The PDK used here is IHP SG13G2 with a modified .lib file: the timing, capacitance and power values were changed, while the .lef, .gds and wire RC files are unchanged. All results below are for the modified .lib, and differ from what the original PDK gives.

[src/rtl/alu_operand_stage.sv]
// Operand stage: forwards EX/WB results onto register sources, selects A/B,
// and holds them in a single valid/ready output register with a stall counter.
module alu_fwd_resolve #(
    parameter int WIDTH  = 32,
    parameter int REG_AW = 5
) (
    input  logic [REG_AW-1:0] addr,
    input  logic [WIDTH-1:0]  reg_val,
    input  logic              ex_we,
    input  logic [REG_AW-1:0] ex_addr,
    input  logic [WIDTH-1:0]  ex_data,
    input  logic              wb_we,
    input  logic [REG_AW-1:0] wb_addr,
    input  logic [WIDTH-1:0]  wb_data,
    output logic [WIDTH-1:0]  val
);
    logic ex_hit, wb_hit;

    // r0 is hard-wired zero, so a write to it must never be forwarded
    assign ex_hit = ex_we && (ex_addr != '0) && (ex_addr == addr);
    assign wb_hit = wb_we && (wb_addr != '0) && (wb_addr == addr);
    assign val    = ex_hit ? ex_data : (wb_hit ? wb_data : reg_val);
endmodule

module alu_operand_stage #(
    parameter int WIDTH   = 32,
    parameter int IMM_W   = 16,
    parameter int SHAMT_W = 5,
    parameter int REG_AW  = 5,
    parameter int CNT_W   = 16
) (
    input  logic               clk,
    input  logic               rst,
    input  logic               in_valid,
    output logic               in_ready,
    input  logic [2:0]         srcA_sel,
    input  logic [2:0]         srcB_sel,
    input  logic [REG_AW-1:0]  rs,
    input  logic [REG_AW-1:0]  rt,
    input  logic [WIDTH-1:0]   reg_out1,
    input  logic [WIDTH-1:0]   reg_out2,
    input  logic [WIDTH-1:0]   pc,
    input  logic [IMM_W-1:0]   imm,
    input  logic [SHAMT_W-1:0] shamt,
    input  logic               fwd_ex_we,
    input  logic               fwd_wb_we,
    input  logic [REG_AW-1:0]  fwd_ex_addr,
    input  logic [REG_AW-1:0]  fwd_wb_addr,
    input  logic [WIDTH-1:0]   fwd_ex_data,
    input  logic [WIDTH-1:0]   fwd_wb_data,
    input  logic               flush,
    output logic [WIDTH-1:0]   A,
    output logic [WIDTH-1:0]   B,
    output logic               out_valid,
    input  logic               out_ready,
    output logic [CNT_W-1:0]   stall_cnt
);
    localparam int NUM_SRC = 2;

    typedef struct packed {
        logic [WIDTH-1:0] a;
        logic [WIDTH-1:0] b;
    } opnd_t;

    logic [NUM_SRC-1:0][REG_AW-1:0] src_addr;
    logic [NUM_SRC-1:0][WIDTH-1:0]  src_reg;
    logic [NUM_SRC-1:0][WIDTH-1:0]  src_res;
    opnd_t                          nxt;
    logic                           capture;

    assign src_addr = {rt, rs};
    assign src_reg  = {reg_out2, reg_out1};

    for (genvar g = 0; g < NUM_SRC; g++) begin : g_fwd
        alu_fwd_resolve #(.WIDTH(WIDTH), .REG_AW(REG_AW)) u_fwd (
            .addr    (src_addr[g]),
            .reg_val (src_reg[g]),
            .ex_we   (fwd_ex_we),
            .ex_addr (fwd_ex_addr),
            .ex_data (fwd_ex_data),
            .wb_we   (fwd_wb_we),
            .wb_addr (fwd_wb_addr),
            .wb_data (fwd_wb_data),
            .val     (src_res[g])
        );
    end

    always_comb begin
        nxt = '0;
        case (srcA_sel)
            3'd0:    nxt.a = src_res[0];
            3'd1:    nxt.a = WIDTH'(shamt);
            3'd2:    nxt.a = pc;
            default: nxt.a = '0;
        endcase
        // casts/shift keep these legal when IMM_W == WIDTH
        case (srcB_sel)
            3'd0:    nxt.b = src_res[1];
            3'd1:    nxt.b = WIDTH'($signed(imm));
            3'd2:    nxt.b = WIDTH'(imm);
            3'd3:    nxt.b = WIDTH'(imm) << (WIDTH - IMM_W);
            3'd4:    nxt.b = WIDTH'(4);
            default: nxt.b = '0;
        endcase
    end

    assign in_ready = !out_valid || out_ready;
    assign capture  = in_valid && in_ready && !flush;

    always_ff @(posedge clk or posedge rst) begin
        if (rst) begin
            A         <= '0;
            B         <= '0;
            out_valid <= 1'b0;
            stall_cnt <= '0;
        end else begin
            if (capture) begin
                A <= nxt.a;
                B <= nxt.b;
            end
            if (flush)
                out_valid <= 1'b0;
            else if (capture)
                out_valid <= 1'b1;
            else if (out_ready)
                out_valid <= 1'b0;
            if (out_valid && !out_ready && (stall_cnt != '1))
                stall_cnt <= stall_cnt + 1'b1;
        end
    end
endmodule

[config.mk]
export PLATFORM = ihp-sg13g2
export DESIGN_NAME = alu_operand_stage
export DESIGN_NICKNAME = d
export VERILOG_FILES = /design/src/rtl/alu_operand_stage.sv
export SDC_FILE = /design/constraint.sdc
export NUM_CORES = 1
export LEC_CHECK = 0
export BUFFER_PORTS_ARGS = -buffer_cell sg13g2_buf_2
export CAP_MARGIN = 20
export CORE_ASPECT_RATIO = 2
export CORE_MARGIN = 35
export CORE_UTILIZATION = 36
export CTS_BUF_LIST = sg13g2_buf_4 sg13g2_buf_8
export DETAILED_ROUTE_END_ITERATION = 10
export LIB_FILES = /design/modified/sg13g2_stdcell_typ_1p20V_25C.lib
export PLACE_DENSITY_LB_ADDON = 0.05
export SLEW_MARGIN = 5
export SYNTH_ARGS = -nofsm -noshare
export SYNTH_HDL_FRONTEND = slang
export SYNTH_SLANG_ARGS = --single-unit
[constraint.sdc]
create_clock -name clk -period 2.1 [get_ports clk]
set_input_delay 0.21 -clock clk [delete_from_list [all_inputs] [get_ports clk]]
set_output_delay 0.21 -clock clk [all_outputs]
set_load 0.05 [all_outputs]
[ihp-sg13g2_excerpts/config.mk]
# From ihp-sg13g2/config.mk (excerpt)
# A value set with ?= is a default, which the design's own settings replace.
export DONT_USE_CELLS += \
sg13g2_lgcp_1 \
sg13g2_sighold \
sg13g2_slgcp_1 \
sg13g2_dfrbp_2
export CORE_MARGIN ?= 17.5
export PLACE_DENSITY ?= 0.65
export MIN_ROUTING_LAYER    ?= Metal2
export MAX_ROUTING_LAYER    ?= Metal5
[ihp-sg13g2_excerpts/tech.lef]
# From ihp-sg13g2/lef/sg13g2_tech.lef (excerpt)
LAYER Metal2
  TYPE ROUTING ;
  DIRECTION VERTICAL ;
  PITCH 0.48 ;
  WIDTH 0.20 ;
END Metal2
LAYER Metal3
  TYPE ROUTING ;
  DIRECTION HORIZONTAL ;
  PITCH 0.42 ;
  WIDTH 0.20 ;
END Metal3
LAYER Metal4
  TYPE ROUTING ;
  DIRECTION VERTICAL ;
  PITCH 0.48 ;
  WIDTH 0.20 ;
END Metal4
LAYER Metal5
  TYPE ROUTING ;
  DIRECTION HORIZONTAL ;
  PITCH 0.42 ;
  WIDTH 0.20 ;
END Metal5
# From ihp-sg13g2/lef/sg13g2_stdcell.lef (excerpt)
SITE CoreSite
  CLASS CORE ;
  SIZE 0.48 BY 3.78 ;
END CoreSite
[ihp-sg13g2_excerpts/setRC.tcl]
# From ihp-sg13g2/setRC.tcl (excerpt)
# Resistance in kohm and capacitance in pF, per um of wire. Final timing uses extracted values instead.
set_layer_rc -layer Metal2 -resistance 2.53519E-03 -capacitance 1.69121E-04
set_layer_rc -layer Metal3 -resistance 1.54329E-03 -capacitance 1.82832E-04
set_layer_rc -layer Metal4 -resistance 6.31424E-04 -capacitance 1.66454E-04
set_layer_rc -layer Metal5 -resistance 6.84051E-04 -capacitance 8.57431E-05
set_wire_rc -signal -resistance 2.07259E-03 -capacitance 1.73072E-04
set_wire_rc -clock -resistance 2.48603E-03 -capacitance 1.44812E-04
[ihp-sg13g2_excerpts/modified/cells.lib]
/* Modified .lib (not the original IHP SG13G2 values) */
/* An excerpt, not the whole library; the values are the modified ones that the flow read. It holds,
   for a selection of cell families, the type with the most total area after synthesis of the first
   run. It also covers part of the worst setup path after synthesis of the first run. Delay tables
   are given for some arcs of that path, cut to the rows and columns near its slews and loads. Of an
   arc's conditions, only those that set its delay on the path are kept. The other tables are
   samples, cut to their first index points. Other cells, attributes and tables are omitted. */
/* /design/modified/sg13g2_stdcell_typ_1p20V_25C.lib (modified) */
library (sg13g2_stdcell_typ_1p20V_25C) {
  delay_model : table_lookup;
  capacitive_load_unit (1,pf);
  leakage_power_unit : "1pW";
  time_unit : "1ns";
  voltage_unit : "1V";
  nom_voltage : 1.2;
  power_lut_template (POWER_7x7ds1) {
    variable_1 : input_transition_time;
    variable_2 : total_output_net_capacitance;
  }
  lu_table_template (TIMING_DELAY_7x7ds1) {
    variable_1 : input_net_transition;
    variable_2 : total_output_net_capacitance;
  }
  power_lut_template (passive_POWER_7x1ds1) {
    variable_1 : input_transition_time;
  }
  cell (sg13g2_a221oi_1) {
    area : 14.5152;
    cell_leakage_power : 93.135;
    pin (Y) {
      direction : "output";
      function : "!((A1*A2)+(B1*B2)+C1)";
      timing () {
        related_pin : "A1";
        timing_sense : negative_unate;
        timing_type : combinational;
        cell_rise (TIMING_DELAY_7x7ds1) {
          index_1 ("0.0186, 0.0966");
          index_2 ("0.001, 0.0234");
          values ( \
            "0.111062, 0.319644", \
            "0.140542, 0.351312" \
          );
        }
      }
      internal_power () {
        related_pin : "C1";
        rise_power (POWER_7x7ds1) {
          index_1 ("0.0186, 0.0966, 0.174");
          index_2 ("0.001, 0.0234");
          values ( \
            "0.00250409, 0.00271404", \
            "0.00240781, 0.00255346", \
            "0.00249825, 0.00255679" \
          );
        }
      }
    }
    pin (A1) {
      direction : "input";
      capacitance : 0.0041235;
    }
    pin (A2) {
      direction : "input";
      capacitance : 0.00417343;
    }
    pin (B1) {
      direction : "input";
      capacitance : 0.0040651;
    }
    pin (B2) {
      direction : "input";
      capacitance : 0.00419862;
    }
    pin (C1) {
      direction : "input";
      capacitance : 0.0039697;
    }
  }
  cell (sg13g2_and2_1) {
    area : 9.072;
    cell_leakage_power : 126.601;
    pin (X) {
      direction : "output";
      function : "(A*B)";
      timing () {
        related_pin : "A";
        timing_sense : positive_unate;
        timing_type : combinational;
        cell_rise (TIMING_DELAY_7x7ds1) {
          index_1 ("0.0186, 0.0966, 0.174");
          index_2 ("0.001, 0.0234, 0.039");
          values ( \
            "0.0457453, 0.0932066, 0.123362", \
            "0.0679562, 0.116089, 0.146192", \
            "0.0825316, 0.131235, 0.161493" \
          );
        }
      }
    }
    pin (A) {
      direction : "input";
      capacitance : 0.00315277;
    }
    pin (B) {
      direction : "input";
      capacitance : 0.00314479;
    }
  }
  cell (sg13g2_buf_1) {
    area : 7.2576;
    cell_leakage_power : 58.468;
    pin (X) {
      direction : "output";
      function : "A";
    }
    pin (A) {
      direction : "input";
      capacitance : 0.00276134;
    }
  }
  cell (sg13g2_buf_2) {
    area : 9.072;
    pin (X) {
      direction : "output";
      function : "A";
      timing () {
        related_pin : "A";
        timing_sense : positive_unate;
        timing_type : combinational;
        cell_fall (TIMING_DELAY_7x7ds1) {
          index_1 ("0.0186, 0.0966, 0.174");
          index_2 ("0.001, 0.0468");
          values ( \
            "0.0567744, 0.113988", \
            "0.0905157, 0.148939", \
            "0.112699, 0.172894" \
          );
        }
      }
    }
    pin (A) {
      direction : "input";
      capacitance : 0.0031955;
    }
  }
  cell (sg13g2_dfrbpq_1) {
    area : 48.9888;
    cell_leakage_power : 255.258;
    pin (Q) {
      direction : "output";
      function : "IQ";
      timing () {
        related_pin : "CLK";
        timing_sense : non_unate;
        timing_type : rising_edge;
        cell_fall (TIMING_DELAY_7x7ds1) {
          index_1 ("0.0186, 0.0966");
          index_2 ("0.039, 0.0648");
          values ( \
            "0.158425, 0.195558", \
            "0.183042, 0.220156" \
          );
        }
      }
    }
    pin (CLK) {
      direction : "input";
      capacitance : 0.00296356;
      internal_power () {
        rise_power (passive_POWER_7x1ds1) {
          index_1 ("0.0186, 0.0966, 0.174");
          values ( \
            "0.00640714, 0.00618309, 0.0061984" \
          );
        }
      }
    }
    pin (D) {
      direction : "input";
      capacitance : 0.00151899;
    }
    pin (RESET_B) {
      direction : "input";
      capacitance : 0.00544273;
    }
    ff (IQ,IQN) {
      clear : "RESET_B'";
      clocked_on : "CLK";
      next_state : "D";
    }
  }
  cell (sg13g2_inv_1) {
    area : 5.4432;
    cell_leakage_power : 52.2927;
    pin (Y) {
      direction : "output";
      function : "!(A)";
    }
    pin (A) {
      direction : "input";
      capacitance : 0.00326889;
    }
  }
  cell (sg13g2_inv_4) {
    area : 10.8864;
    pin (Y) {
      direction : "output";
      function : "!(A)";
      timing () {
        related_pin : "A";
        timing_sense : negative_unate;
        timing_type : combinational;
        cell_rise (TIMING_DELAY_7x7ds1) {
          index_1 ("0.0186, 0.0966");
          index_2 ("0.001, 0.0936, 0.156");
          values ( \
            "0.018381, 0.0928506, 0.140598", \
            "0.0341726, 0.139506, 0.189101" \
          );
        }
      }
    }
    pin (A) {
      direction : "input";
      capacitance : 0.0127921;
    }
  }
  cell (sg13g2_mux2_1) {
    area : 18.144;
    cell_leakage_power : 241.412;
    pin (X) {
      direction : "output";
      function : "(!S*A0)+(S*A1)";
      timing () {
        related_pin : "A0";
        timing_sense : positive_unate;
        timing_type : combinational;
        cell_rise (TIMING_DELAY_7x7ds1) {
          index_1 ("0.0186, 0.0966, 0.174");
          index_2 ("0.001, 0.0234");
          values ( \
            "0.0505456, 0.0957274", \
            "0.0732667, 0.118661", \
            "0.0887282, 0.134694" \
          );
        }
      }
    }
    pin (A0) {
      direction : "input";
      capacitance : 0.00319763;
    }
    pin (A1) {
      direction : "input";
      capacitance : 0.0033173;
    }
    pin (S) {
      direction : "input";
      capacitance : 0.00580786;
    }
  }
  cell (sg13g2_nand2_1) {
    area : 7.2576;
    cell_leakage_power : 86.1203;
    pin (Y) {
      direction : "output";
      function : "!(A*B)";
    }
    pin (A) {
      direction : "input";
      capacitance : 0.0026262;
    }
    pin (B) {
      direction : "input";
      capacitance : 0.00271009;
    }
  }
  cell (sg13g2_nand3b_1) {
    area : 12.7008;
    pin (Y) {
      direction : "output";
      function : "!(!A_N*B*C)";
      timing () {
        related_pin : "B";
        timing_sense : negative_unate;
        timing_type : combinational;
        cell_fall (TIMING_DELAY_7x7ds1) {
          index_1 ("0.0186, 0.0966");
          index_2 ("0.001, 0.0234");
          values ( \
            "0.0612923, 0.209738", \
            "0.0883204, 0.246274" \
          );
        }
      }
    }
    pin (A_N) {
      direction : "input";
      capacitance : 0.00202253;
    }
    pin (B) {
      direction : "input";
      capacitance : 0.00270551;
    }
    pin (C) {
      direction : "input";
      capacitance : 0.00272075;
    }
  }
  cell (sg13g2_nor2_1) {
    area : 7.2576;
    cell_leakage_power : 74.6312;
    pin (Y) {
      direction : "output";
      function : "!(A+B)";
    }
    pin (A) {
      direction : "input";
      capacitance : 0.00352719;
    }
    pin (B) {
      direction : "input";
      capacitance : 0.00338611;
    }
  }
  cell (sg13g2_nor2b_2) {
    area : 12.7008;
    pin (Y) {
      direction : "output";
      function : "!(A+!B_N)";
      timing () {
        related_pin : "B_N";
        timing_sense : positive_unate;
        timing_type : combinational;
        cell_fall (TIMING_DELAY_7x7ds1) {
          index_1 ("0.0966, 0.174");
          index_2 ("0.001, 0.0468, 0.078");
          values ( \
            "0.0865404, 0.13577, 0.165089", \
            "0.1065, 0.156861, 0.186254" \
          );
        }
      }
    }
    pin (A) {
      direction : "input";
      capacitance : 0.00657911;
    }
    pin (B_N) {
      direction : "input";
      capacitance : 0.00310935;
    }
  }
  cell (sg13g2_nor4_2) {
    area : 21.7728;
    pin (Y) {
      direction : "output";
      function : "!(A+B+C+D)";
      timing () {
        related_pin : "D";
        timing_sense : negative_unate;
        timing_type : combinational;
        cell_rise (TIMING_DELAY_7x7ds1) {
          index_1 ("0.0186, 0.0966");
          index_2 ("0.001, 0.0468");
          values ( \
            "0.0504354, 0.27533", \
            "0.0700951, 0.29608" \
          );
        }
      }
    }
    pin (A) {
      direction : "input";
      capacitance : 0.0066803;
    }
    pin (B) {
      direction : "input";
      capacitance : 0.00663191;
    }
    pin (C) {
      direction : "input";
      capacitance : 0.00657959;
    }
    pin (D) {
      direction : "input";
      capacitance : 0.00641941;
    }
  }
  cell (sg13g2_o21ai_1) {
    area : 9.072;
    cell_leakage_power : 86.1152;
    pin (Y) {
      direction : "output";
      function : "!((A1+A2)*B1)";
      timing () {
        related_pin : "B1";
        timing_sense : negative_unate;
        timing_type : combinational;
        when : "(!A1 * A2)";
        cell_fall (TIMING_DELAY_7x7ds1) {
          index_1 ("0.0186, 0.0966");
          index_2 ("0.001, 0.0234");
          values ( \
            "0.0369443, 0.151759", \
            "0.0620956, 0.199535" \
          );
        }
      }
      internal_power () {
        related_pin : "B1";
        rise_power (POWER_7x7ds1) {
          index_1 ("0.0186, 0.0966");
          index_2 ("0.001, 0.0234");
          values ( \
            "0.00113925, 0.00148473", \
            "0.00103608, 0.00132595" \
          );
        }
      }
    }
    pin (A1) {
      direction : "input";
      capacitance : 0.00313554;
    }
    pin (A2) {
      direction : "input";
      capacitance : 0.00310676;
    }
    pin (B1) {
      direction : "input";
      capacitance : 0.00298496;
    }
  }
  cell (sg13g2_or2_1) {
    area : 9.072;
    cell_leakage_power : 60.8944;
    pin (X) {
      direction : "output";
      function : "(A+B)";
      timing () {
        related_pin : "A";
        timing_sense : positive_unate;
        timing_type : combinational;
        cell_rise (TIMING_DELAY_7x7ds1) {
          index_1 ("0.0186, 0.0966");
          index_2 ("0.001, 0.0234, 0.039");
          values ( \
            "0.0670764, 0.145586, 0.197271", \
            "0.111301, 0.190433, 0.242182" \
          );
        }
      }
    }
    pin (A) {
      direction : "input";
      capacitance : 0.00340687;
    }
    pin (B) {
      direction : "input";
      capacitance : 0.00317003;
    }
  }
  cell (sg13g2_xnor2_1) {
    area : 14.5152;
    cell_leakage_power : 97.3835;
    pin (Y) {
      direction : "output";
      function : "!(A^B)";
      timing () {
        related_pin : "A";
        timing_sense : non_unate;
        timing_type : combinational;
        cell_rise (TIMING_DELAY_7x7ds1) {
          index_1 ("0.0186, 0.0966");
          index_2 ("0.001, 0.0234, 0.039");
          values ( \
            "0.041341, 0.141675, 0.210024", \
            "0.0622727, 0.166123, 0.234748" \
          );
        }
      }
    }
    pin (A) {
      direction : "input";
      capacitance : 0.00612775;
    }
    pin (B) {
      direction : "input";
      capacitance : 0.00554626;
    }
  }
}
(results with the modified .lib)
### Word-level counts from Yosys, hierarchy flattened

Index checks and enable logic that the tools add are counted.

* register bits: 81
* input port bits: 214
* output and inout port bits: 82
* word-level logic and storage cells: 44

* add/sub/neg operators: 1
* equality and inequality tests: 11
* multiplexer cells: 9
* reductions and logical operators: 19

Operator list (number)
* 32-bit one-hot mux with 5 select lines: 1
* 32-bit 2-to-1 mux: 4
* 32-bit one-hot mux with 3 select lines: 1
* 5-bit equality test: 4
* 16-bit by 1-bit adder with 16-bit output (second input constant): 1
* 16-bit inequality test (second input constant): 1
* 1-bit logical AND: 10
* 5-bit nonzero test: 2
* 3-bit by 2-bit equality test with 1-bit output (second input constant): 3
* 3-bit by 1-bit equality test with 1-bit output (second input constant): 2
* 3-bit logical NOT: 2
* 3-bit equality test (second input constant): 1
* 1-bit logical NOT: 3
* 1-bit 2-to-1 mux: 3
* 3-bit nonzero test: 1
* 1-bit logical OR: 1

### Depth between registers and ports, before layout

Gate-level depths: netlist of the first run.

* depth after elaboration: 6
* depth in mapped cells: 9
* gate-level depth less buffers: 6

### Modules after synthesis

From an unflattened synthesis of the first run, not the netlist that was laid out.

* cells, all modules: 562
* area, all modules: 10203.0 sq um

Modules (own cells, without submodules)
* alu_operand_stage: times used 1, cells an instance 380, area an instance 6944.4 sq um, sequential area each 3968.1 sq um
* alu_fwd_resolve: times used 2, cells an instance 91, area an instance 1629.3 sq um, sequential area each 0.0 sq um

### Worst setup path after synthesis of the first run

No wires, ideal clock.

* path type: register to register
* start point: register out_valid
* end point: register A[0]
* library setup time: 0.086 ns
* data arrival time: 1.093 ns
* data required time: 2.014 ns
* setup slack: 0.921 ns
* stages on the path, launching flop included: 9
* buffers on the path: 2
* clock period less this slack: 1.179 ns
* path through: dfrbpq_1 > nor2b_2 > inv_4 > nand3b_1 > buf_2 > nor4_2 > buf_8 > o21ai_1 > o21ai_1

* longest elaborated chain between the ends: 4

RTL lines
* start, declared: line 54 `output logic out_valid,`
* start signal, assigned: line 114 `out_valid <= 1'b0;`
* start signal, assigned: line 122 `out_valid <= 1'b0;`
* start signal, assigned: line 124 `out_valid <= 1'b1;`
* 1-bit logical NOT: line 107 `assign in_ready = !out_valid || out_ready;`
* 1-bit logical OR: line 107
* net in_ready: line 35 `output logic in_ready,`
* 1-bit logical AND (2 in series): line 108 `assign capture = in_valid && in_ready && !flush;`
* end signal, assigned: line 118 `A <= nxt.a;`
* end, declared: line 52 `output logic [WIDTH-1:0] A,`

The timed path passes the listed nets, and every way through them passes these cells.
A chain may end at the register's enable or synchronous reset.

### Worst setup path after layout of the first run

* start point: register out_valid
* end point: register B[24]

* longest elaborated chain between the ends: 4

RTL lines
* 1-bit logical NOT: line 107
* 1-bit logical OR: line 107
* 1-bit logical AND (2 in series): line 108
* end signal, assigned: line 119 `B <= nxt.b;`
* end, declared: line 53 `output logic [WIDTH-1:0] B,`

No other way between the ends.

### The excerpt's cells in the synthesized netlist of the first run

Cells by type
* dfrbpq_1: number 81, area of all instances 3968.1 sq um
* o21ai_1: number 129, area of all instances 1170.3 sq um
* a221oi_1: number 67, area of all instances 972.5 sq um
* and2_1: number 52, area of all instances 471.7 sq um
* xnor2_1: number 15, area of all instances 217.7 sq um
* buf_1: number 28, area of all instances 203.2 sq um
* buf_2: number 20, area of all instances 181.4 sq um
* nor2_1: number 16, area of all instances 116.1 sq um
* nand2_1: number 11, area of all instances 79.8 sq um
* inv_1: number 13, area of all instances 70.8 sq um
* nor4_2: number 1, area of all instances 21.8 sq um
* mux2_1: number 1, area of all instances 18.1 sq um
* or2_1: number 2, area of all instances 18.1 sq um
* nand3b_1: number 1, area of all instances 12.7 sq um
* nor2b_2: number 1, area of all instances 12.7 sq um
* inv_4: number 1, area of all instances 10.9 sq um
* other types (17): number 149, area of all instances 1770.3 sq um
* total: number 588, area of all instances 9316.4 sq um

### Cell delays on the worst setup path before layout of the first run

No wires, ideal clock.

* path type: register to register
* clock arrival at the launching flip-flop: 0.0000 ns

Arc by arc
* dfrbpq_1: timing arc CLK -> Q, edge in and out rise -> fall, slew at the input 0.0000 ns, load capacitance 0.0531 pF, arc delay 0.1728 ns, arrival at the output 0.1728 ns
* nor2b_2: timing arc B_N -> Y, edge in and out fall -> fall, slew at the input 0.1085 ns, load capacitance 0.0312 pF, arc delay 0.1222 ns, arrival at the output 0.2950 ns
* inv_4: timing arc A -> Y, edge in and out fall -> rise, slew at the input 0.0539 ns, load capacitance 0.0571 pF, arc delay 0.0791 ns, arrival at the output 0.3741 ns
* nand3b_1: timing arc B -> Y, edge in and out rise -> fall, slew at the input 0.0766 ns, load capacitance 0.0031 pF, arc delay 0.0963 ns, arrival at the output 0.4704 ns
* buf_2: timing arc A -> X, edge in and out fall -> fall, slew at the input 0.0648 ns, load capacitance 0.0168 pF, arc delay 0.0967 ns, arrival at the output 0.5671 ns
* nor4_2: timing arc D -> Y, edge in and out fall -> rise, slew at the input 0.0370 ns, load capacitance 0.0380 pF, arc delay 0.2370 ns, arrival at the output 0.8041 ns
* buf_8: timing arc A -> X, edge in and out rise -> rise, slew at the input 0.3013 ns, load capacitance 0.0307 pF, arc delay 0.1489 ns, arrival at the output 0.9530 ns
* o21ai_1: timing arc B1 -> Y, edge in and out rise -> fall, slew at the input 0.0385 ns, load capacitance 0.0029 pF, arc delay 0.0538 ns, arrival at the output 1.0068 ns
* o21ai_1: timing arc A2 -> Y, edge in and out fall -> rise, slew at the input 0.0434 ns, load capacitance 0.0015 pF, arc delay 0.0864 ns, arrival at the output 1.0932 ns

* data arrival time: 1.0932 ns
* data required time: 2.0145 ns
* setup slack: 0.9212 ns

(results with the modified .lib)
==> qor.yml, run 1 <==
status: "finished, violations left"
violations: "max-fanout violations"
ir_drop_mv: 9.68
die-area_sq_um: 54700
p_sw_share_pct: 39.0
synthToLayoutAreaGrowth_pct: 35.4
hold_violations: 0
synth-compound-area-share_pct: 34.0
row_count: 59
maxCapViolCount: 0
r2r_cells: 9
synth_mux_area_share_pct: 0.195
setup_viol: 0
slowest_stage: "buf_1"
synth_comb_area_leader: "compound AO/OA/AOI/OAI gates"
first_pass_iters: 5
drive_above_1_share_pct: 34.8
fp.coreArea_sq_um: 25300
numCtsBuffers: 17
routed_wl_um: 40900
num_vias: 6309
r2r-end: "B[24]$_DFFE_PP0P_"
grt_pass1_wl_um: 55900
holdWs_ns: 0.112
routedWlPerCell_um: 43.2
synth_cell_type_count: 33
ff2ff_setup_slack_ns: 0.58
pwr-share-comb_pct: 28.0
cp_max_fo: 8
yosysWarnings: 1
die_x_um: 184
cp_slowest_stage_delay_ns: 0.21
tritoncts: "done"
final_cells: 948
antenna_found_initial: 0
drv_fanout: 1
path_common_cell: "buf_1"
skew_ns: 0.00474
grt_max_degree: 17
required_ns: 2.24
tightestPinTransition_ns: 0.445
cp-end-kind: "flip-flop"
h-tree-depth: 4
drtIter0Drc: 560
place_hpwl_um: 35600
worst-setup-path-type: "flip-flop to flip-flop"
cts_buffer_depth: 2
layout_min_cycle_time_ns: 1.52
clkPwrFrac_pct: 27.9
start_kind: "flip-flop"
synth_xor_area_share_pct: 4.67
die_h_um: 298
clock_sinks: 81
min_period_over_period_pct: 72.5
startpoint: "out_valid$_DFFE_PP0P_"
nets: 1149
p_int_w: 0.00201
syn_inst: 588
hp-class: "primary input to flip-flop"
yosys.area_share.simple_pct: 11.5
clkLatencyLatePin_ns: 0.23
gp_congestion: 0.606
synth_area_per_cell_sq_um: 15.8
p_leak_nw: 685
tapCellCount: 0
antenna_cells: 0
endpoint: "B[24]$_DFFE_PP0P_"
clk_pin_slew_ns: 0.03
crit_chain: "nor2b_2, inv_4, nand3b_1, buf_1, buf_1, buf_2, buf_1, a22oi_1, o21ai_1"
io_buffers: 295
avgViaCountPerCell: 6.66
max_freq_ghz: 0.657
p_seq_share_pct: 44.0
dp_cells: 916
grt_pass1_vias: 6408
ant_nets: 0
clock-root-buffer: "buf_8"
r2r-start: "out_valid$_DFFE_PP0P_"
postCtsHoldBufs: 0
grt-ovfl-total: 0
floorplan.initialDensity_pct: 36.9
setup_tns_ns: 0
rsz0062_at_grt: "no"
powerDensity_nw_per_um2: 261
ys_seq_area_share_pct: 42.6
track_usage_pct: 9.69
p_switching_w: 0.00129
synth_seq_cells: 81
arrival_ns: 1.66
slew_headroom_pct: 82.3
syn-num-nets: 802
synth_area_sq_um: 9320
drv_slew: 0
route.detailed.drc: 0
cts_setup_buffers: 0
ctsResizeCount: 0
boundaryPins: 296
-- power groups by stage --
| stage | Combinational [W] | Sequential, W | Clock (W) |
|---|---|---|---|
| floorplan | 0.000248 | 0.00174 | 0 |
| global placement | 0.000926 | 0.00146 | 0 |
| detailed placement | 0.000933 | 0.00146 | 0 |
| CTS | 0.000935 | 0.00145 | 0.000937 |
| global route | 0.000997 | 0.00147 | 0.000990 |
| finish | 0.000925 | 0.00145 | 0.000922 |
-- worst min-delay path by stage --
stage / depth (start not counted) / to / from / slack, ns
6_report: 2 / out_valid$_DFFE_PP0P_ / flush / 0.11
5_1_grt: 2 / out_valid$_DFFE_PP0P_ / flush / 0.1
4_1_cts: 2 / out_valid$_DFFE_PP0P_ / flush / 0.09
3_5_place_dp: 1 / stall_cnt[8]$_DFFE_PP0P_ / stall_cnt[8]$_DFFE_PP0P_ / 0.19
3_3_place_gp: 1 / stall_cnt[12]$_DFFE_PP0P_ / stall_cnt[12]$_DFFE_PP0P_ / 0.19
2_1_floorplan: 1 / out_valid$_DFFE_PP0P_ / flush / 0.25
-- synthesized netlist by cell type, drive strengths merged --
cell / count / share of area [%]
mux2: 1 / 0.19
nand3b: 1 / 0.14
nor3: 8 / 0.93
inv: 14 / 0.88
buf: 59 / 6.1
a221oi: 67 / 10
o21ai: 129 / 13
nor2: 17 / 1.4
xor2: 15 / 2.3
nor4: 4 / 0.58
nor2b: 2 / 0.23
or2: 2 / 0.19
nand4: 3 / 0.35
and2: 52 / 5.1
nand2b: 3 / 0.29
and3: 1 / 0.14
xnor2: 15 / 2.3
nand2: 11 / 0.86
a21o: 21 / 2.9
a22oi: 62 / 7.2
nand3: 6 / 0.58
a21oi: 9 / 0.93
and4: 5 / 0.78
dfrbpq: 81 / 43
-- cells by family (layout without fill, tap and decap cells) --
kind of cell	Yosys count	count (layout)
flip-flops	81	81
AO/OA/AOI/OAI	288	288
buffers and inverters	73	433
AND/OR/NAND/NOR	115	115
XOR/XNOR	30	30
multiplexers	1	1
-- worst max-delay path, delay by kind of cell, from the launching register on --
kind	cells	cell delay, ns
DFF	1	0.12
and+or+nand+nor	2	0.31
AOI/OAI and AO/OA	2	0.20
buffers and inverters	5	0.79
-- metrics by stage --
| step | utilization (%) | power, W | setup slack (ns) | cell area, sq um |
|---|---|---|---|---|
| floorplan | - | 0.00199 | 0.212 | 9320 |
| global placement | 48.0 | 0.00238 | 0.503 | 12100 |
| detailed placement | 48.0 | 0.00239 | 0.474 | 12100 |
| CTS | 49.9 | 0.00332 | 0.589 | 12600 |
| global route | 49.9 | 0.00345 | 0.430 | 12600 |
| finish | 49.9 | 0.00330 | 0.577 | 12600 |
-- layout by cell type (no fill, tap or decap), types with 2 or more instances in the layout --
master | synthesis | final
buf_2 | 20 | 304
o21ai_1 | 129 | 129
dfrbpq_1 | 81 | 81
buf_1 | 28 | 81
a221oi_1 | 67 | 67
a22oi_1 | 62 | 62
and2_1 | 52 | 52
inv_1 | 13 | 28
a21o_1 | 21 | 21
buf_8 | 3 | 18
nor2_1 | 16 | 16
xor2_1 | 15 | 15
xnor2_1 | 15 | 15
nand2_1 | 11 | 11
a21oi_1 | 8 | 8
nor3_1 | 6 | 6
nand3_1 | 6 | 6
and4_1 | 5 | 5
nor4_1 | 3 | 3
nand4_1 | 3 | 3
nand2b_1 | 3 | 3
or2_1 | 2 | 2
nor3_2 | 2 | 2
-- routing by layer --
layer | track usage [%] | routed length, um
Metal2 | 22.8 | 19300
Metal3 | 16.3 | 19600
Metal4 | 0.277 | 2030
Metal5 | 0 | 0
-- registers in the layout, summed over array words and instances (netlist names) --
signal	flops
A	32
stall_cnt	16
out_valid	1
B	32
-- cell type report --
type / instances / area, sq um
clock buffer: 17 / 401
timing repair buffer: 387 / 3380
fill: 1597 / 12700
clock inverter: 15 / 81.6
inverter: 14 / 81.6
multi-input combinational: 434 / 4700
sequential: 81 / 3970
Power figures use the tool's default switching activity.
==> inputs of run 2 (changes only) <==
--- a/config.mk
+++ b/config.mk
@@ -5,6 +5,7 @@
 export SDC_FILE = /design/constraint.sdc
 export NUM_CORES = 1
 export LEC_CHECK = 0
+export ABC_AREA = 1
 export BUFFER_PORTS_ARGS = -buffer_cell sg13g2_buf_2
 export CAP_MARGIN = 20
 export CORE_ASPECT_RATIO = 2
==> constraint.sdc (replaced) <==
create_clock -name clk -period 1.35 [get_ports clk]
set_input_delay 0.135 -clock clk [delete_from_list [all_inputs] [get_ports clk]]
set_output_delay 0.135 -clock clk [all_outputs]
set_load 0.05 [all_outputs]
(results with the modified .lib)
==> run 2 against run 1 <==
Net effect: the flow finishes with violations (max-fanout violations, negative setup slack); final area up 16%; worst hold slack hardly changed; clock skew decreased by 0.0013 ns; power rose by 83%; wire length is 0.38% higher; register-to-register slack lost 0.61 ns; largest cell class unchanged.
==> qor.yml, run 2 <==
status: "finished, violations left"
violations: "max-fanout violations, negative setup slack"
fp.coreArea_sq_um: 28100
grt_pass1_vias: 6913
yosysTopAreaCellShare_pct: 38.1
required_ns: 1.51
synth_xor_area_share_pct: 4.74
r2r-end: "stall_cnt[5]$_DFFE_PP0P_"
cp-end-kind: "flip-flop"
track_usage_pct: 9.00
r2r_cells: 13
cp_slowest_stage_delay_ns: 0.14
synth_common_cells: "a21oi_1 (118), nor2_1 (111), inv_1 (106)"
routedWlPerCell_um: 32.9
die_h_um: 310
floorplan.initialDensity_pct: 37.0
rsz0062_at_grt: "yes"
skew_ns: 0.00342
final_cells: 1248
netlist_top_cells_area: "dfrbpq_1 (38%), a21oi_1 (10%), nor2_1 (7.7%), nor3_1 (6.2%), nor2b_1 (5.9%)"
num_vias: 6894
cts_buffer_depth: 2
io_buffers: 295
powerDensity_nw_per_um2: 411
ys.flop_type: "dfrbpq_1"
drv_slew: 0
synth_mux_area_share_pct: 2.09
grt_pass1_wl_um: 56600
worst_slack_ns: -0.0362
antenna_found_initial: 0
h-tree-depth: 4
drv_fanout: 1
arrival_ns: 1.54
drtIter0Drc: 301
maxCapViolCount: 0
synthToLayoutAreaGrowth_pct: 40.7
final_util_pct: 52.1
die_x_um: 190
tritoncts: "done"
cp_max_fo: 8
dp_cells: 1195
gp_congestion: 0.597
yosysMostFrequentCell: "a21oi_1"
grt_max_degree: 17
min_period_over_period_pct: 103
clk_pin_slew_ns: 0.03
setup_viol: 10
max_freq_ghz: 0.721
metal3_usage_pct: 14.4
worst_hold_path.num_cells: 3
ant_nets: 0
final_common_cell: "buf_2"
place_hpwl_um: 35700
grt-ovfl-total: 0
tightestPinTransition_ns: 0.250
synth_cell_type_count: 29
syn-num-nets: 1036
slowest_stage: "nand3_1"
synth_area_per_cell_sq_um: 12.7
hold_path.startpoint: "in_valid"
crit_chain: "nand2_2, nor3_2, nand3_1, nor3_2, nand3_1, buf_4, nor3_2, nand2_2, nor3_2, buf_8, nor2_2, nor2_1, nor2_1"
routed_wl_um: 41100
first_pass_iters: 4
worst-setup-path-type: "flip-flop to flip-flop"
numCtsBuffers: 17
synth_area_leader_cell: "dfrbpq_1"
layout_min_cycle_time_ns: 1.39
use_metal4_pct: 0.0217
clkLatencyLatePin_ns: 0.23
final_cell_mix: "buf_2 (316), inv_1 (119), a21oi_1 (118)"
row_count: 62
ff2ff_setup_slack_ns: -0.04
p_leak_nw: 727
clock_sinks: 81
antenna_cells: 0
start_kind: "flip-flop"
globalRoutemetal2Util_pct: 22.3
tapCellCount: 0
clock-root-buffer: "buf_8"
die-area_sq_um: 59100
synth_seq_cells: 81
yosysWarnings: 1
ys_seq_area_share_pct: 38.1
hp-class: "primary input to flip-flop"
reg.largest.list: "A: 32 flops, B: 32 flops, stall_cnt: 16 flops"
synth_area_sq_um: 10400
synth_comb_area_leader: "simple AND/OR/NAND/NOR gates"
boundaryPins: 296
synth-compound-area-share_pct: 18.9
syn_inst: 822
hold_violations: 0
route.detailed.drc: 0
drive_above_1_share_pct: 30.4
yosys.area_share.simple_pct: 26.4
grt.busiest_layer: "Metal2"
avgViaCountPerCell: 5.52
nets: 1449
ir_drop_mv: 13.6
r2r-start: "stall_cnt[0]$_DFFE_PP0P_"
hold_end: "out_valid$_DFFE_PP0P_"
path_common_cell: "nor3_2"
slew_headroom_pct: 90.0
-- run 2: cell count changes after synthesis, moves of 20 or more --
cell	previous run	this run
o21ai_1	129	58
nor2b_1	1	68
inv_1	13	106
a22oi_1	62	32
and2_1	52	8
a221oi_1	67	1
buf_1	28	51
a21o_1	21	1
nor2_1	16	111
a21oi_1	8	118
nor3_1	6	71
-- run 2: layer usage --
| layer | part of all wire, % | wire (um) |
|---|---|---|
| Metal5 | 0 | 0 |
| Metal4 | 3.2 | 1310 |
| Metal3 | 45 | 18700 |
| Metal2 | 51 | 21100 |
-- run 2: per-stage QoR --
step | setup TNS [ns] | hold WS, ns | setup slack (ns) | power [W] | area [sq um]
final | -0.250 | 0.112 | -0.0362 | 0.00603 | 14700
after global routing | -1.87 | 0.0903 | -0.150 | 0.00637 | 14700
after CTS | 0 | 0.0705 | 0.00167 | 0.00607 | 14600
after detailed placement | -0.0371 | 0.195 | -0.0302 | 0.00456 | 14000
after global placement | -0.00399 | 0.194 | -0.00399 | 0.00455 | 14000
after floorplan | -0.169 | 0.176 | -0.0264 | 0.00372 | 10400
-- run 2: worst max-delay path by stage --
stage,startpoint,to,slack [ns],depth (start not counted)
finish,stall_cnt[0]$_DFFE_PP0P_,stall_cnt[5]$_DFFE_PP0P_,-0.04,13
global route,stall_cnt[0]$_DFFE_PP0P_,stall_cnt[3]$_DFFE_PP0P_,-0.15,13
CTS,stall_cnt[1]$_DFFE_PP0P_,stall_cnt[3]$_DFFE_PP0P_,0.002,13
detailed placement,fwd_wb_addr[1],B[9]$_DFFE_PP0P_,-0.03,11
global placement,fwd_wb_addr[1],B[9]$_DFFE_PP0P_,-0.004,11
floorplan,stall_cnt[1]$_DFFE_PP0P_,stall_cnt[6]$_DFFE_PP0P_,-0.03,12
-- run 2: kinds of logic (layout without fill, tap and decap cells) --
logic type | count (synthesis) | in the layout
compound gates | 210 | 210
xor+xnor | 34 | 34
buf+inv | 162 | 588
flops | 81 | 81
mux | 12 | 12
simple gates | 323 | 323
-- run 2: where the power goes --
| part | internal (W) | switching [W] |
|---|---|---|
| clock | 0.000650 | 0.000793 |
| combinational | 0.000634 | 0.00158 |
| sequential | 0.00219 | 0.000182 |
-- run 2: critical path: cells and delay by family, from the launching register on --
kind / cells / cell delay, ns
and+or+nand+nor: 11 / 1.00
DFF: 1 / 0.12
buffers and inverters: 2 / 0.21
-- run 2: layout make-up --
class | count | area, sq um
Sequential cell | 81 | 3980
Clock buffer | 17 | 401
Multi-Input combinational cell | 579 | 5450
Fill cell | 1839 | 13500
Timing Repair Buffer | 449 | 4150
Clock inverter | 15 | 81.6
Inverter | 107 | 588
-- run 2: repair_timing --
action,CTS,global route
pin swaps,1,8
setup buffers,21,3
hold endpoints to repair,1,0
resized for setup,1,9
hold buffers,1,0
setup endpoints to repair,10,27
==> inputs of run 3 (changes only) <==
--- a/config.mk
+++ b/config.mk
@@ -15,6 +15,7 @@
 export DETAILED_ROUTE_END_ITERATION = 10
 export LIB_FILES = /design/modified/sg13g2_stdcell_typ_1p20V_25C.lib
 export PLACE_DENSITY_LB_ADDON = 0.05
+export SKIP_CTS_REPAIR_TIMING = 1
 export SLEW_MARGIN = 5
 export SYNTH_ARGS = -nofsm -noshare
 export SYNTH_HDL_FRONTEND = slang
(results with the modified .lib)
==> run 3 against run 2 <==
Net effect: the flow still finishes with violations (max-fanout violations, negative setup slack); global-route usage down 0.087 points; clock power hardly changed; power shrank 0.71%; wire length is 0.49% lower; clock skew about the same.
==> qor.yml, run 3 (synthesized netlist as in run 2, its figures left out) <==
r2r_cells: 13
grt-ovfl-total: 0
p_sw_share_pct: 42.3
first_pass_iters: 4
cp_slowest_stage_delay_ns: 0.15
drtIter0Drc: 316
clkLatencyLatePin_ns: 0.23
hold_violations: 0
h-tree-depth: 4
worst-path-stages: 13
cts_buffer_depth: 2
min_period_over_period_pct: 102
worst-setup-path-type: "flip-flop to flip-flop"
skew_ns: 0.00353
io_buffers: 295
required_ns: 1.51
ant_nets: 0
hp-class: "primary input to flip-flop"
synthToLayoutAreaGrowth_pct: 39.5
reg.largest.list: "A: 32 flops, B: 32 flops, stall_cnt: 16 flops"
drv_fanout: 1
max_freq_ghz: 0.724
ir_drop_mv: 10.6
path_common_cell: "nor3_2"
nets: 1434
numCtsBuffers: 17
routedWlPerCell_um: 33.2
design_area_sq_um: 14500
path_buf_inv: 2
routed_wl_um: 40900
place_hpwl_um: 35700
setup_tns_ns: -0.244
violations: "max-fanout violations, negative setup slack"
gp_congestion: 0.597
slowest_stage: "nand3_1"
route.detailed.drc: 0
maxCapViolCount: 0
drv_slew: 0
clock-root-buffer: "buf_8"
pwr-share-comb_pct: 36.3
start_kind: "flip-flop"
grt_pass1_vias: 6832
grt_max_degree: 17
tightestPinTransition_ns: 0.250
worst_hold_path.num_cells: 3
arrival_ns: 1.54
layout_min_cycle_time_ns: 1.38
final_common_cell: "buf_2"
crit_chain: "nand2_2, nor3_2, nand3_1, nor3_2, nand3_1, buf_4, nor3_2, nand2_2, nor3_2, buf_8, nor2_2, nor2_1, nor2_1"
boundaryPins: 296
antenna_found_initial: 0
p_seq_share_pct: 39.5
antenna_cells: 0
tritoncts: "done"
slew_headroom_pct: 90.0
die-area_sq_um: 59100
final_util_pct: 51.6
avgViaCountPerCell: 5.56
rsz0062_at_grt: "yes"
cp-end-kind: "flip-flop"
num_vias: 6854
worst_slack_ns: -0.0318
critPathTopFamily: "simple AND/OR/NAND/NOR gates"
track_usage_pct: 8.91
tapCellCount: 0
die_x_um: 190
fp.coreArea_sq_um: 28100
holdWs_ns: 0.0955
die_h_um: 310
cp_max_fo: 8
clk_pin_slew_ns: 0.03
row_count: 62
dpl-instance-area_sq_um: 14000
p_switching_w: 0.00253
floorplan.initialDensity_pct: 37.0
p_leak_nw: 733
clkPwrFrac_pct: 24.1
setup_viol: 11
p_int_w: 0.00345
drive_above_1_share_pct: 30.2
grt_pass1_wl_um: 56000
status: "finished, violations left"
final_cell_mix: "buf_2 (312), inv_1 (120), a21oi_1 (118)"
clock_sinks: 81
powerDensity_nw_per_um2: 412
-- run 3: layout make-up --
type | instances | area (sq um)
clock buffer | 17 | 401
clock inverter | 15 | 81.6
fill | 1851 | 13600
inverter | 107 | 586
multi-input combinational | 579 | 5440
sequential | 81 | 3980
timing repair buffer | 434 | 4040
-- run 3: worst min-delay path, stage by stage --
cell     delay (ns)
buf_2          0.05
inv_1          0.05
a21oi_1        0.07
-- run 3: through the flow --
step	power (W)	std cells	setup slack [ns]
2_1_floorplan	0.00372	822	-0.0264
3_3_place_gp	0.00455	1195	-0.00399
3_5_place_dp	0.00456	1195	-0.0302
4_1_cts	0.00603	1227	-0.0245
5_1_grt	0.00632	1233	-0.155
6_report	0.00598	1233	-0.0318
-- run 3: path summary, 6_finish.rpt --
path	to	start	slack (ns)
setup / recovery	stall_cnt[5]$_DFFE_PP0P_	stall_cnt[1]$_DFFE_PP0P_	-0.03
hold / removal	out_valid$_DFFE_PP0P_	in_valid	0.1
setup reg to reg	stall_cnt[5]$_DFFE_PP0P_	stall_cnt[1]$_DFFE_PP0P_	-0.03
hold reg to reg	stall_cnt[8]$_DFFE_PP0P_	stall_cnt[8]$_DFFE_PP0P_	0.20
max in group asynchronous	B[15]$_DFFE_PP0P_	rst	0.76
min in group asynchronous	stall_cnt[2]$_DFFE_PP0P_	rst	0.17
-- run 3: power by group through the flow --
| stage | sequential (W) | clock [W] | combinational, W |
|---|---|---|---|
| 5_1_grt | 0.00240 | 0.00157 | 0.00235 |
| 3_5_place_dp | 0.00238 | 0 | 0.00218 |
| 6_report | 0.00237 | 0.00145 | 0.00217 |
| 3_3_place_gp | 0.00237 | 0 | 0.00217 |
| 4_1_cts | 0.00237 | 0.00148 | 0.00218 |
| 2_1_floorplan | 0.00310 | 0 | 0.000618 |
-- run 3: routing by layer --
metal   up-vias  GRT usage [%]  routed length [um]
Metal1     3556              -                   -
Metal5        -              0                   0
Metal4        0         0.0217                 835
Metal2     3179           22.0               21500
Metal3      119           14.4               18600
